--- src/rtl/scaler_v_sched.sv ---
// Vertical cubic scaler line scheduler.
// Tracks received input lines and issues one request per output line.
module scaler_v_sched #(
    parameter int LINE_STEP      = 128,
    parameter int COE_WIDTH      = 8,
    parameter int LINE_CNT_WIDTH = 12,
    parameter int STEP_WIDTH     = 16
) (
    input  logic                      clk,
    input  logic                      rst,
    input  logic [STEP_WIDTH-1:0]     scale_step,
    input  logic                      vs_i,
    input  logic                      hs_i,
    input  logic                      eof_i,
    output logic                      req_o,
    input  logic                      ack_i,
    output logic [LINE_CNT_WIDTH-1:0] line_sel_o,
    output logic [COE_WIDTH-1:0]      coe_o,
    output logic [LINE_CNT_WIDTH-1:0] out_cnt_o,
    output logic                      frame_done_o,
    output logic                      busy_o
);

    localparam int LS_W = $clog2(LINE_STEP);
    localparam int PW   = LINE_CNT_WIDTH + LS_W;
    localparam int SW   = ((PW > STEP_WIDTH) ? PW : STEP_WIDTH) + 1;
    localparam int CW   = LINE_CNT_WIDTH + 2;

    typedef enum logic [1:0] {
        IDLE  = 2'd0,
        WAIT  = 2'd1,
        ISSUE = 2'd2
    } state_t;

    state_t                    state_q, state_d;
    logic [PW-1:0]             pos_q, pos_d;
    logic [LINE_CNT_WIDTH-1:0] rcvd_q, rcvd_d;
    logic [LINE_CNT_WIDTH-1:0] out_cnt_q, out_cnt_d;
    logic                      eof_q, eof_d;
    logic                      ovf_q, ovf_d;
    logic [STEP_WIDTH-1:0]     step_q, step_d;
    logic                      done_q, done_d;

    logic [LINE_CNT_WIDTH-1:0] base;
    logic [CW-1:0]             base_x;
    logic [CW-1:0]             rcvd_x;
    logic                      have_taps;
    logic                      can_flush;
    logic [SW-1:0]             sum;
    logic                      sum_ovf;

    assign base      = pos_q[PW-1:LS_W];
    assign base_x    = CW'(base);
    assign rcvd_x    = CW'(rcvd_q);
    assign have_taps = (base_x + CW'(3)) <= rcvd_x;
    assign can_flush = eof_q && (base_x < rcvd_x);
    assign sum       = SW'(pos_q) + SW'(step_q);
    assign sum_ovf   = |sum[SW-1:PW];

    assign req_o        = (state_q == ISSUE);
    assign busy_o       = (state_q != IDLE);
    assign line_sel_o   = base;
    assign coe_o        = COE_WIDTH'(pos_q[LS_W-1:0]) << (COE_WIDTH - LS_W);
    assign out_cnt_o    = out_cnt_q;
    assign frame_done_o = done_q;

    // Next-state: line counting, eof capture, handshake, vs restart
    always_comb begin
        state_d   = state_q;
        pos_d     = pos_q;
        rcvd_d    = rcvd_q;
        out_cnt_d = out_cnt_q;
        eof_d     = eof_q;
        ovf_d     = ovf_q;
        step_d    = step_q;
        done_d    = 1'b0;

        if (state_q != IDLE) begin
            if (hs_i && !(&rcvd_q)) begin
                rcvd_d = rcvd_q + 1'b1;
            end
            if (eof_i) begin
                eof_d = 1'b1;
            end
        end

        unique case (state_q)
            IDLE: begin
                state_d = IDLE;
            end
            WAIT: begin
                if (ovf_q) begin
                    state_d = IDLE;
                    done_d  = 1'b1;
                end else if (have_taps || can_flush) begin
                    state_d = ISSUE;
                end else if (eof_q) begin
                    state_d = IDLE;
                    done_d  = 1'b1;
                end
            end
            ISSUE: begin
                if (ack_i) begin
                    if (sum_ovf) begin
                        ovf_d = 1'b1;
                    end else begin
                        pos_d = sum[PW-1:0];
                    end
                    out_cnt_d = out_cnt_q + 1'b1;
                    state_d   = WAIT;
                end
            end
            default: begin
                state_d = IDLE;
            end
        endcase

        if (vs_i) begin
            state_d   = WAIT;
            pos_d     = '0;
            rcvd_d    = '0;
            out_cnt_d = '0;
            eof_d     = 1'b0;
            ovf_d     = 1'b0;
            done_d    = 1'b0;
            if (scale_step == '0) begin
                step_d = STEP_WIDTH'(LINE_STEP);
            end else begin
                step_d = scale_step;
            end
        end
    end

    // State and datapath registers, asynchronously cleared
    always_ff @(posedge clk or posedge rst) begin
        if (rst) begin
            state_q   <= IDLE;
            pos_q     <= '0;
            rcvd_q    <= '0;
            out_cnt_q <= '0;
            eof_q     <= 1'b0;
            ovf_q     <= 1'b0;
            step_q    <= STEP_WIDTH'(LINE_STEP);
            done_q    <= 1'b0;
        end else begin
            state_q   <= state_d;
            pos_q     <= pos_d;
            rcvd_q    <= rcvd_d;
            out_cnt_q <= out_cnt_d;
            eof_q     <= eof_d;
            ovf_q     <= ovf_d;
            step_q    <= step_d;
            done_q    <= done_d;
        end
    end

endmodule

--- config.mk ---
export PLATFORM = asap7
export DESIGN_NAME = scaler_v_sched
export DESIGN_NICKNAME = d
export VERILOG_FILES = /design/src/rtl/scaler_v_sched.sv
export SDC_FILE = /design/constraint.sdc
export NUM_CORES = 1
export LEC_CHECK = 0
export BUFFER_PORTS_ARGS = -buffer_cell BUFx2_ASAP7_75t_R
export CORE_ASPECT_RATIO = 2
export CORE_MARGIN = 0.5
export CORE_UTILIZATION = 54
export CORNER = BC
export DETAILED_ROUTE_END_ITERATION = 10
export PLACE_DENSITY = 0.79
export SYNTH_ARGS = -nofsm -noshare
export SYNTH_HDL_FRONTEND = slang
export SYNTH_SLANG_ARGS = --single-unit
--- constraint.sdc ---
# times in ps, capacitances in fF
create_clock -name clk -period 350 [get_ports clk]
set_input_delay 70 -clock clk [delete_from_list [all_inputs] [get_ports clk]]
set_output_delay 70 -clock clk [all_outputs]
set_load 2 [all_outputs]
==> results of run 1 <==
-- power breakdown --
group	total (W)	switching, W	internal, W
Sequential	0.000201	0.0000173	0.000184
Combinational	0.000106	0.0000531	0.0000526
Clock	0.000222	0.000113	0.000109
-- stage by stage --
step,hold slack [ps],TNS (ps),util (%)
2_1_floorplan,37.4,0,-
3_3_place_gp,38.4,0,62.4
3_5_place_dp,40.2,0,62.4
4_1_cts,34.7,0,63.9
5_1_grt,32.5,-3.87,64.1
6_report,34.5,0,64.1
-- state kept, by name, indices dropped and copies added (netlist names) --
name	flops
ovf_q	1
eof_q	1
frame_done_o	1
step_q	16
rcvd_q	12
state_q	2
out_cnt_o	12
pos_q	19
-- final cells by class --
type	count	area [um^2]
inverters	58	2.58
fillers	707	44.3
clock inverters	5	0.437
repair buffers	73	5.64
clock buffers	11	1.39
flip-flops and latches	64	24.3
multi-input cells	345	38.6
tie cells	65	2.84
well taps	116	3.38
-- timing repair --
action                                 in CTS  in global routing
setup buffers                               1                  2
pin swaps                                   1                  4
setup endpoints to repair                   1                  1
cloned                                      0                  0
endpoints found under the hold margin       0                  0
-- cells in the mapped netlist (2+ instances only) --
cell type / instances
AND2x2: 26
AND2x4: 2
AND3x1: 31
AND4x1: 3
AND5x1: 2
AO21x1: 20
AO221x1: 4
AO22x1: 6
AOI211x1: 4
AOI21x1: 11
AOI22x1: 2
BUFx2: 26
BUFx3: 6
DFFASRHQNx1: 64
FAx1: 2
INVx1: 57
MAJx2: 15
NAND2x1: 38
NOR2x1: 12
OA211x2: 13
OA21x2: 33
OAI21x1: 12
OAI22x1: 2
OR2x2: 15
OR3x1: 18
OR4x1: 7
OR5x1: 7
XNOR2x1: 3
XNOR2x2: 29
XOR2x2: 17
-- worst register-to-register path: stages, from the launching register on --
cell,delay (ps)
DFFASRHQNx1,45
NOR2x1,15
FAx1,23
INVx1,13
FAx1,24
MAJx2,22
AO21x1,14
AO221x1,23
AOI221x1,17
AO221x1,29
AO222x2,29
OA211x2,28
XNOR2x1,13
AND4x1,23
AO21x1,12
-- routing by layer --
layer	wire (um)	vias to the layer above
M1	-	1850
M2	392	2759
M3	824	269
M4	89	43
M5	37	0
M6	0	0
M7	0	-
-- kinds of logic after synthesis --
kind of cell             count (synthesis)
flip-flops                              64
buffers and inverters                   91
AND/OR/NAND/NOR                        165
AO/OA/AOI/OAI                          114
other                                    2
adder cells (fa/ha/maj)                 17
XOR/XNOR                                49
-- worst paths after layout --
kind                                             from                  endpoint  slack, ps
worst min-delay path                            eof_i         eof_q$_DFFE_PP0P_         34
min in group asynchronous                         rst      pos_q[0]$_DFFE_PP0P_         46
worst max-delay path            step_q[0]$_DFFE_PP0P_     pos_q[15]$_DFFE_PP0P_          6
worst max register to register  step_q[0]$_DFFE_PP0P_     pos_q[15]$_DFFE_PP0P_          6
max in group asynchronous                         rst  out_cnt_o[5]$_DFFE_PP0P_        239
worst min register to register   pos_q[1]$_DFFE_PP0P_      pos_q[1]$_DFFE_PP0P_         40
==> flow_summary.toml, run 1 <==
[final_layout]
syn2layout_area_growth_pct = 16.3
layout_common_cells = "DFFASRHQNx1, TIEHIx1, INVx1, BUFx2, NAND2x1"
final_area_um2 = 79.1
stdcell_count = 737
antennaDiodeCount = 0
fin_nets = 640
drive_above_1_share_pct = 40.1

[synth]
netlist_area_um2 = 68.1
synth_top_area_share_pct = 35.6
async_reset_ff_share_pct = 100
yosys.area_share.simple_pct = 22.3
synth_seq_cells = 64
synth_comb_area_leader = "simple AND/OR/NAND/NOR gates"
synth.avg_cell_area_um2 = 0.136
synthCells = 502
synthXorXnorAreaFrac_pct = 11.6
synth_top_area_cell = "DFFASRHQNx1"
synth_compound_area_share_pct = 19.3
synthAdderAreaFrac_pct = 3.49
synth.top_cells.by_area = "DFFASRHQNx1, XNOR2x2, OA21x2, NAND2x1, XOR2x2"
ys_types = 45
ys_seq_area_share_pct = 35.6
yosysWarnings = 1
synthFlopType = "DFFASRHQNx1"

[timing]
finalCritPeriodShare_pct = 98.3
setup_viol = 0
worstMarginPinSlew_ps = 169
finalHoldViolCount = 0
finalWorstSetupSlack_ps = 6.10
fmax_mhz = 2910
min_period_ps = 344
fin_skew_ps = 3.90
finalMaxSlewViolations = 0
rsz0062_at_grt = "true"
slew_headroom_pct = 47.2

[floorplan]
start_util_pct = 55.1
coreArea_um2 = 123
rows = 58
die-area_um2 = 151
dieWidth_um = 8.94
pin_count = 57
fp.dieH_um = 16.9

[global_routing]
grt_pass1_wl_mm = 2.16
grt_max_degree = 69
grt_pass1_vias = 4832
top_usage_layer = "M3"
grt_use_m4_pct = 2.34
grt_use_total_pct = 11.4
gr-total-overflow = 0
use_m3_pct = 28.5
gr-usage-m2_pct = 20.3

[placed_design]
dpl_cell_area_um2 = 77.0
io_buffers = 55
dp_hpwl_mm = 1.04
pre_cts_ws_ps = 2.58
gp_congestion = 0.569
post-place-cells = 718

[cts]
root_buffer = "BUFx4"
htreeDepth = 3
cts-resized-gates = 0
cts-buffers-inserted = 9
clk_pin_slew_worst_paths_ps = 20
clkLatencyLatePin_ps = 48
cts_tree = "done"
clock_path_buffers = 2
cts.sinks = 64
hold_buffers = 0

[power_and_ir_drop]
p_per_area_mw_per_mm2 = 6690
leakage_nw = 45.9
ir_worst_vdd_v = 0.00210
p_total_w = 0.000529

[hold_path]
hold_depth = 3
min_path_type = "in -> reg"

[routing]
drtIter0Drc = 69
viasPerCell = 6.68
avgRoutedWirePerCell_um = 1.82
vias = 4921
drtAntennaViolNets = 0
first_pass_iters = 3
drc = 0
routed_wl_mm = 1.34

[critical_path]
crit_chain = "NOR2x1, FAx1, INVx1, FAx1, MAJx2, AO21x1, AO221x1, AOI221x1, AO221x1, AO222x2, OA211x2, XNOR2x1, AND4x1, AO21x1"
end_kind = "flip-flop"
worst-path-buf-inv = 1
path_class = "reg -> reg"
crit_family = "compound AO/OA/AOI/OAI gates"
slowest_stage = "DFFASRHQNx1"
critPathRequiredTime_ps = 384
cpPeakStageDelay_ps = 45
r2r_cells = 14
cp-start-kind = "flip-flop"
crit_arrival_ps = 378
cp.depth = 14
path_max_fanout = 2

[run_status]
status = "complete, no violations"

[flow_run]
cap_violations = 0
(Power assumes the default switching activity.)
==> run 2, diff against run 1 <==
--- a/config.mk
+++ b/config.mk
@@ -5,7 +5,7 @@
 export SDC_FILE = /design/constraint.sdc
 export NUM_CORES = 1
 export LEC_CHECK = 0
-export BUFFER_PORTS_ARGS = -buffer_cell BUFx2_ASAP7_75t_R
+export BUFFER_PORTS_ARGS = -buffer_cell BUFx4_ASAP7_75t_R
 export CORE_ASPECT_RATIO = 2
 export CORE_MARGIN = 0.5
 export CORE_UTILIZATION = 54
==> run 2 against run 1 <==
Compared with the run above: sequential share of layout area fell by 0.57 points; power down 2.3%; setup slack better by 0.20 ps; non-clock buffer count grew 1; register-to-register slack is essentially flat; clock-buffer cell count down 1; clock skew down 0.70 ps; cell count grew 0.14%; largest power group unchanged.
==> flow_summary.toml, run 2 (synthesized netlist as in run 1, its figures left out) <==
[final_layout]
drive_above_1_share_pct = 40.4
syn2layout_area_growth_pct = 18.4
top_regs = "pos_q: 19 flops, step_q: 16 flops"
layout_common_cells = "BUFx4, DFFASRHQNx1, TIEHIx1"
top_register = "pos_q"
postLayoutCoreUtil_pct = 65.3
largest_reg_flops = 19
antennaDiodeCount = 0
fin_nets = 641
n_fill_cell = 690

[critical_path]
slowest_stage = "DFFASRHQNx1"
r2r_cells = 14
cp-start-kind = "flip-flop"
crit_chain = "INVx2, FAx1, INVx1, FAx1, MAJx2, AO21x1, AO221x1, AOI221x1, AO221x1, AO222x2, OA211x2, XNOR2x1, AND4x1, AO21x1"
cpPeakStageDelay_ps = 49
crit_family = "compound AO/OA/AOI/OAI gates"
path_max_fanout = 2
critPathRequiredTime_ps = 385
cp.depth = 14
end_kind = "flip-flop"
worst-path-buf-inv = 2
path_class = "reg -> reg"
crit_arrival_ps = 378

[floorplan]
dieWidth_um = 8.94
pin_count = 57
coreArea_um2 = 123
fp.dieH_um = 16.9
start_util_pct = 55.1
rows = 58
die-area_um2 = 151

[cts]
hold_buffers = 0
cts_tree = "done"
cts.sinks = 64
clock_path_buffers = 2
clkLatencyLatePin_ps = 48
htreeDepth = 3
cts-buffers-inserted = 9
root_buffer = "BUFx4"
clk_pin_slew_worst_paths_ps = 17

[timing]
setup_viol = 0
finalWorstSetupSlack_ps = 6.30
finalCritPeriodShare_pct = 98.2
fin_skew_ps = 3.20
finalHoldViolCount = 0
min_period_ps = 344
finalMaxSlewViolations = 0
fmax_mhz = 2910
worstMarginPinSlew_ps = 172
slew_headroom_pct = 46.2

[global_routing]
grt_pass1_vias = 4885
gr-total-overflow = 0
grt_pass1_wl_mm = 2.19
grt_use_total_pct = 11.5
grt_max_degree = 69

[routing]
vias = 4899
drtIter0Drc = 87
first_pass_iters = 4
drc = 0
routed_wl_mm = 1.34
viasPerCell = 6.64
drtAntennaViolNets = 0
avgRoutedWirePerCell_um = 1.82

[flow_run]
cap_violations = 0

[hold_path]
min_path_type = "in -> reg"
hold_depth = 2

[placed_design]
gp_congestion = 0.572
pre_cts_ws_ps = 2.95
io_buffers = 55
dp_hpwl_mm = 1.03

[power_and_ir_drop]
ir_worst_vdd_v = 0.00208
leakage_nw = 47.8
p_per_area_mw_per_mm2 = 6410

[run_status]
status = "complete, no violations"
==> run 2: cell type report <==
class	count	area (um^2)	area share (%)
Tap cell	116	3.38	4.20
Sequential cell	64	24.3	30.1
Clock inverter	6	0.510	0.633
Tie cell	65	2.84	3.53
Timing Repair Buffer	74	7.28	9.03
Inverter	58	2.60	3.22
Clock buffer	10	1.15	1.43
Multi-Input combinational cell	345	38.6	47.9
==> run 2: per-stage QoR <==
stage	TNS (ps)	hold WS (ps)	cell area [um^2]	power [W]	instances
6_report	0	40.7	80.6	0.000517	738
4_1_cts	0	39.3	80.2	0.000517	733
3_3_place_gp	0	38.4	78.4	0.000313	716
3_5_place_dp	0	38.9	78.4	0.000315	716
2_1_floorplan	0	37.4	70.8	0.000296	565
5_1_grt	-0.00205	38.5	80.6	0.000532	738
==> run 2: what timing repair did <==
| action | CTS | global route |
|---|---|---|
| gates cloned | 0 | 0 |
| resized for setup | 0 | 1 |
| setup buffers | 1 | 5 |
| setup endpoints to repair | 1 | 1 |
| pin swaps | 1 | 2 |
==> run 2: final timing paths <==
kind / startpoint / to / slack [ps]
setup reg to reg: pos_q[1]$_DFFE_PP0P_ / pos_q[15]$_DFFE_PP0P_ / 6
setup / recovery: pos_q[1]$_DFFE_PP0P_ / pos_q[15]$_DFFE_PP0P_ / 6
hold / removal: scale_step[11] / step_q[11]$_DFFE_PP0P_ / 41
max in group asynchronous: rst / rcvd_q[6]$_DFFE_PP0P_ / 216
min in group asynchronous: rst / out_cnt_o[10]$_DFFE_PP0P_ / 59
hold reg to reg: pos_q[1]$_DFFE_PP0P_ / pos_q[1]$_DFFE_PP0P_ / 42
==> run 2: layer usage <==
layer	share of wire, %	vias to the layer above	track usage, %	wire length, um
M1	-	1853	-	-
M2	29	2737	20.7	392
M3	62	267	28.6	837
M4	5.7	42	2.09	77
M5	2.7	0	3.40	36
M6	0	0	0	0
M7	0	-	0	0
==> run 2: report_power, final <==
part           switching, W  total, W  internal (W)
clock network      0.000114  0.000205     0.0000911
registers         0.0000174  0.000201      0.000184
logic             0.0000536  0.000110     0.0000568
==> run 3, diff against run 2 <==
--- a/config.mk
+++ b/config.mk
@@ -6,12 +6,14 @@
 export NUM_CORES = 1
 export LEC_CHECK = 0
 export BUFFER_PORTS_ARGS = -buffer_cell BUFx4_ASAP7_75t_R
+export CELL_PAD_IN_SITES_DETAIL_PLACEMENT = 0
+export CELL_PAD_IN_SITES_GLOBAL_PLACEMENT = 2
 export CORE_ASPECT_RATIO = 2
 export CORE_MARGIN = 0.5
-export CORE_UTILIZATION = 54
+export CORE_UTILIZATION = 36
 export CORNER = BC
 export DETAILED_ROUTE_END_ITERATION = 10
-export PLACE_DENSITY = 0.79
+export PLACE_DENSITY_LB_ADDON = 0.1
 export SYNTH_ARGS = -nofsm -noshare
 export SYNTH_HDL_FRONTEND = slang
 export SYNTH_SLANG_ARGS = --single-unit
==> run 3 against run 2 <==
Compared with the run above: combinational power hardly changed; register-to-register slack better by 4 ps; routed wire length rose by 11%; setup slack gained 3.8 ps; via count down 3.9%; critical path depth stayed put; clock skew shrank 0.45 ps; sequential share of layout area fell by 0.55 points; clock-buffer cell count increased by 4; sequential power about the same; critical endpoint unchanged; sequential cell count unchanged.
==> flow_summary.toml, run 3 (synthesized netlist as in run 1, its figures left out) <==
[timing]
min_period_ps = 340
finalMaxSlewViolations = 0
fin_skew_ps = 2.75
finalCritPeriodShare_pct = 97.1
finalWorstSetupSlack_ps = 10.1
fmax_mhz = 2940
worstMarginPinSlew_ps = 184
setup_viol = 0
slew_headroom_pct = 42.4
finalHoldViolCount = 0
rsz0062_at_grt = "true"

[global_routing]
grt_max_degree = 69
grt_pass1_wl_mm = 2.36
gr-total-overflow = 0
use_m3_pct = 22.3
grt_use_total_pct = 8.90
grt_pass1_vias = 4710
grt_use_m4_pct = 1.55
gr-usage-m2_pct = 15.8
top_usage_layer = "M3"

[power_and_ir_drop]
p_int_w = 0.000380
power_frac_seq_pct = 35.8
power_frac_comb_pct = 19.7
p_clk_share_pct = 44.4
ir_worst_vdd_v = 0.00203
swShare_pct = 32.2
leakage_nw = 48.7
p_sw_w = 0.000181
p_per_area_mw_per_mm2 = 6830

[routing]
vias = 4708
viasPerCell = 6.13
first_pass_iters = 3
avgRoutedWirePerCell_um = 1.95
drtAntennaViolNets = 0
drtIter0Drc = 41
drc = 0
routed_wl_mm = 1.50

[final_layout]
syn2layout_area_growth_pct = 20.7
top_register = "pos_q"
n_fill_cell = 1005
layout_common_cells = "BUFx4, DFFASRHQNx1, TIEHIx1"
antennaDiodeCount = 0
fin_nets = 645
seq_area_um2 = 24.3
multi_input_area_um2 = 38.6
drive_above_1_share_pct = 40.6
postLayoutCoreUtil_pct = 44.3
largest_reg_flops = 19
top_regs = "pos_q: 19 flops, step_q: 16 flops"

[run_status]
status = "complete, no violations"

[placed_design]
gp_congestion = 0.546
dp_hpwl_mm = 1.17
io_buffers = 55
pre_cts_ws_ps = 3.62

[cts]
clkLatencyLatePin_ps = 47
clock_path_buffers = 2
cts-resized-gates = 0
cts_tree = "done"
clk_pin_slew_worst_paths_ps = 17
cts-buffers-inserted = 9
hold_buffers = 0
cts.sinks = 64
root_buffer = "BUFx4"
htreeDepth = 3

[floorplan]
die-area_um2 = 219
pin_count = 57
rows = 71
start_util_pct = 36.7
fp.dieH_um = 20.4
coreArea_um2 = 185
dieWidth_um = 10.7

[critical_path]
slowest_stage = "DFFASRHQNx1"
crit_family = "compound AO/OA/AOI/OAI gates"
cp-start-kind = "flip-flop"
path_max_fanout = 2
critPathRequiredTime_ps = 384
crit_chain = "NOR2x1, FAx1, INVx1, FAx1, MAJx2, AO21x1, AO221x1, AOI221x1, AO221x1, AO222x2, OA211x2, XNOR2x1, AND4x1, AO21x1"
crit_arrival_ps = 374
end_kind = "flip-flop"
path_class = "reg -> reg"
ff2ff_setup_slack_ps = 10
cpPeakStageDelay_ps = 45
worst-path-buf-inv = 1

[hold_path]
min_path_type = "reg -> reg"

[flow_run]
cap_violations = 0
==> run 3: power groups by stage <==
| stage | Sequential [W] | Clock, W | Combinational [W] |
|---|---|---|---|
| floorplan | 0.000199 | 0 | 0.0000971 |
| global placement | 0.000206 | 0 | 0.000111 |
| detailed placement | 0.000206 | 0 | 0.000111 |
| CTS | 0.000201 | 0.000253 | 0.000111 |
| global route | 0.000202 | 0.000261 | 0.000117 |
| finish | 0.000201 | 0.000249 | 0.000111 |
==> run 3: path summary, 6_finish.rpt <==
check	startpoint	to	depth (start not counted)
max	step_q[0]$_DFFE_PP0P_	pos_q[15]$_DFFE_PP0P_	14
min	pos_q[1]$_DFFE_PP0P_	pos_q[1]$_DFFE_PP0P_	1
max reg2reg	step_q[0]$_DFFE_PP0P_	pos_q[15]$_DFFE_PP0P_	14
min reg2reg	pos_q[1]$_DFFE_PP0P_	pos_q[1]$_DFFE_PP0P_	1
max in group asynchronous	rst	pos_q[10]$_DFFE_PP0P_	3
min in group asynchronous	rst	pos_q[3]$_DFFE_PP0P_	2
==> run 3: through the flow <==
step,cell area (um^2),hold WS [ps],cells,setup TNS [ps],power (W)
finish,82.1,39.7,768,0,0.000561
global route,82.1,37.1,768,-3.50,0.000580
CTS,81.9,38.8,766,0,0.000565
floorplan,70.8,37.4,565,0,0.000296
detailed placement,79.8,38.6,749,0,0.000317
global placement,79.8,38.2,749,0,0.000317
==> run 3: routing by layer <==
layer / part of all wire (%) / routed length, um / vias to the layer above
M6: 0 / 0 / 0
M3: 62 / 928 / 116
M5: 2.3 / 35 / 0
M2: 33 / 492 / 2700
M4: 2.7 / 41 / 31
M1: - / - / 1861
M7: 0 / 0 / -
==> run 3: timing repair <==
action	4_1_cts	5_1_grt
setup buffers	1	2
pin swaps	1	4
setup endpoints to repair	1	1
==> run 3: final cells by class <==
cell class	count	share of cell area, %
multi-input combinational	345	47.0
sequential	64	29.5
inverter	58	3.14
clock buffer	14	2.27
timing repair buffer	78	9.29
clock inverter	2	0.249
tap	142	5.04
tie	65	3.46
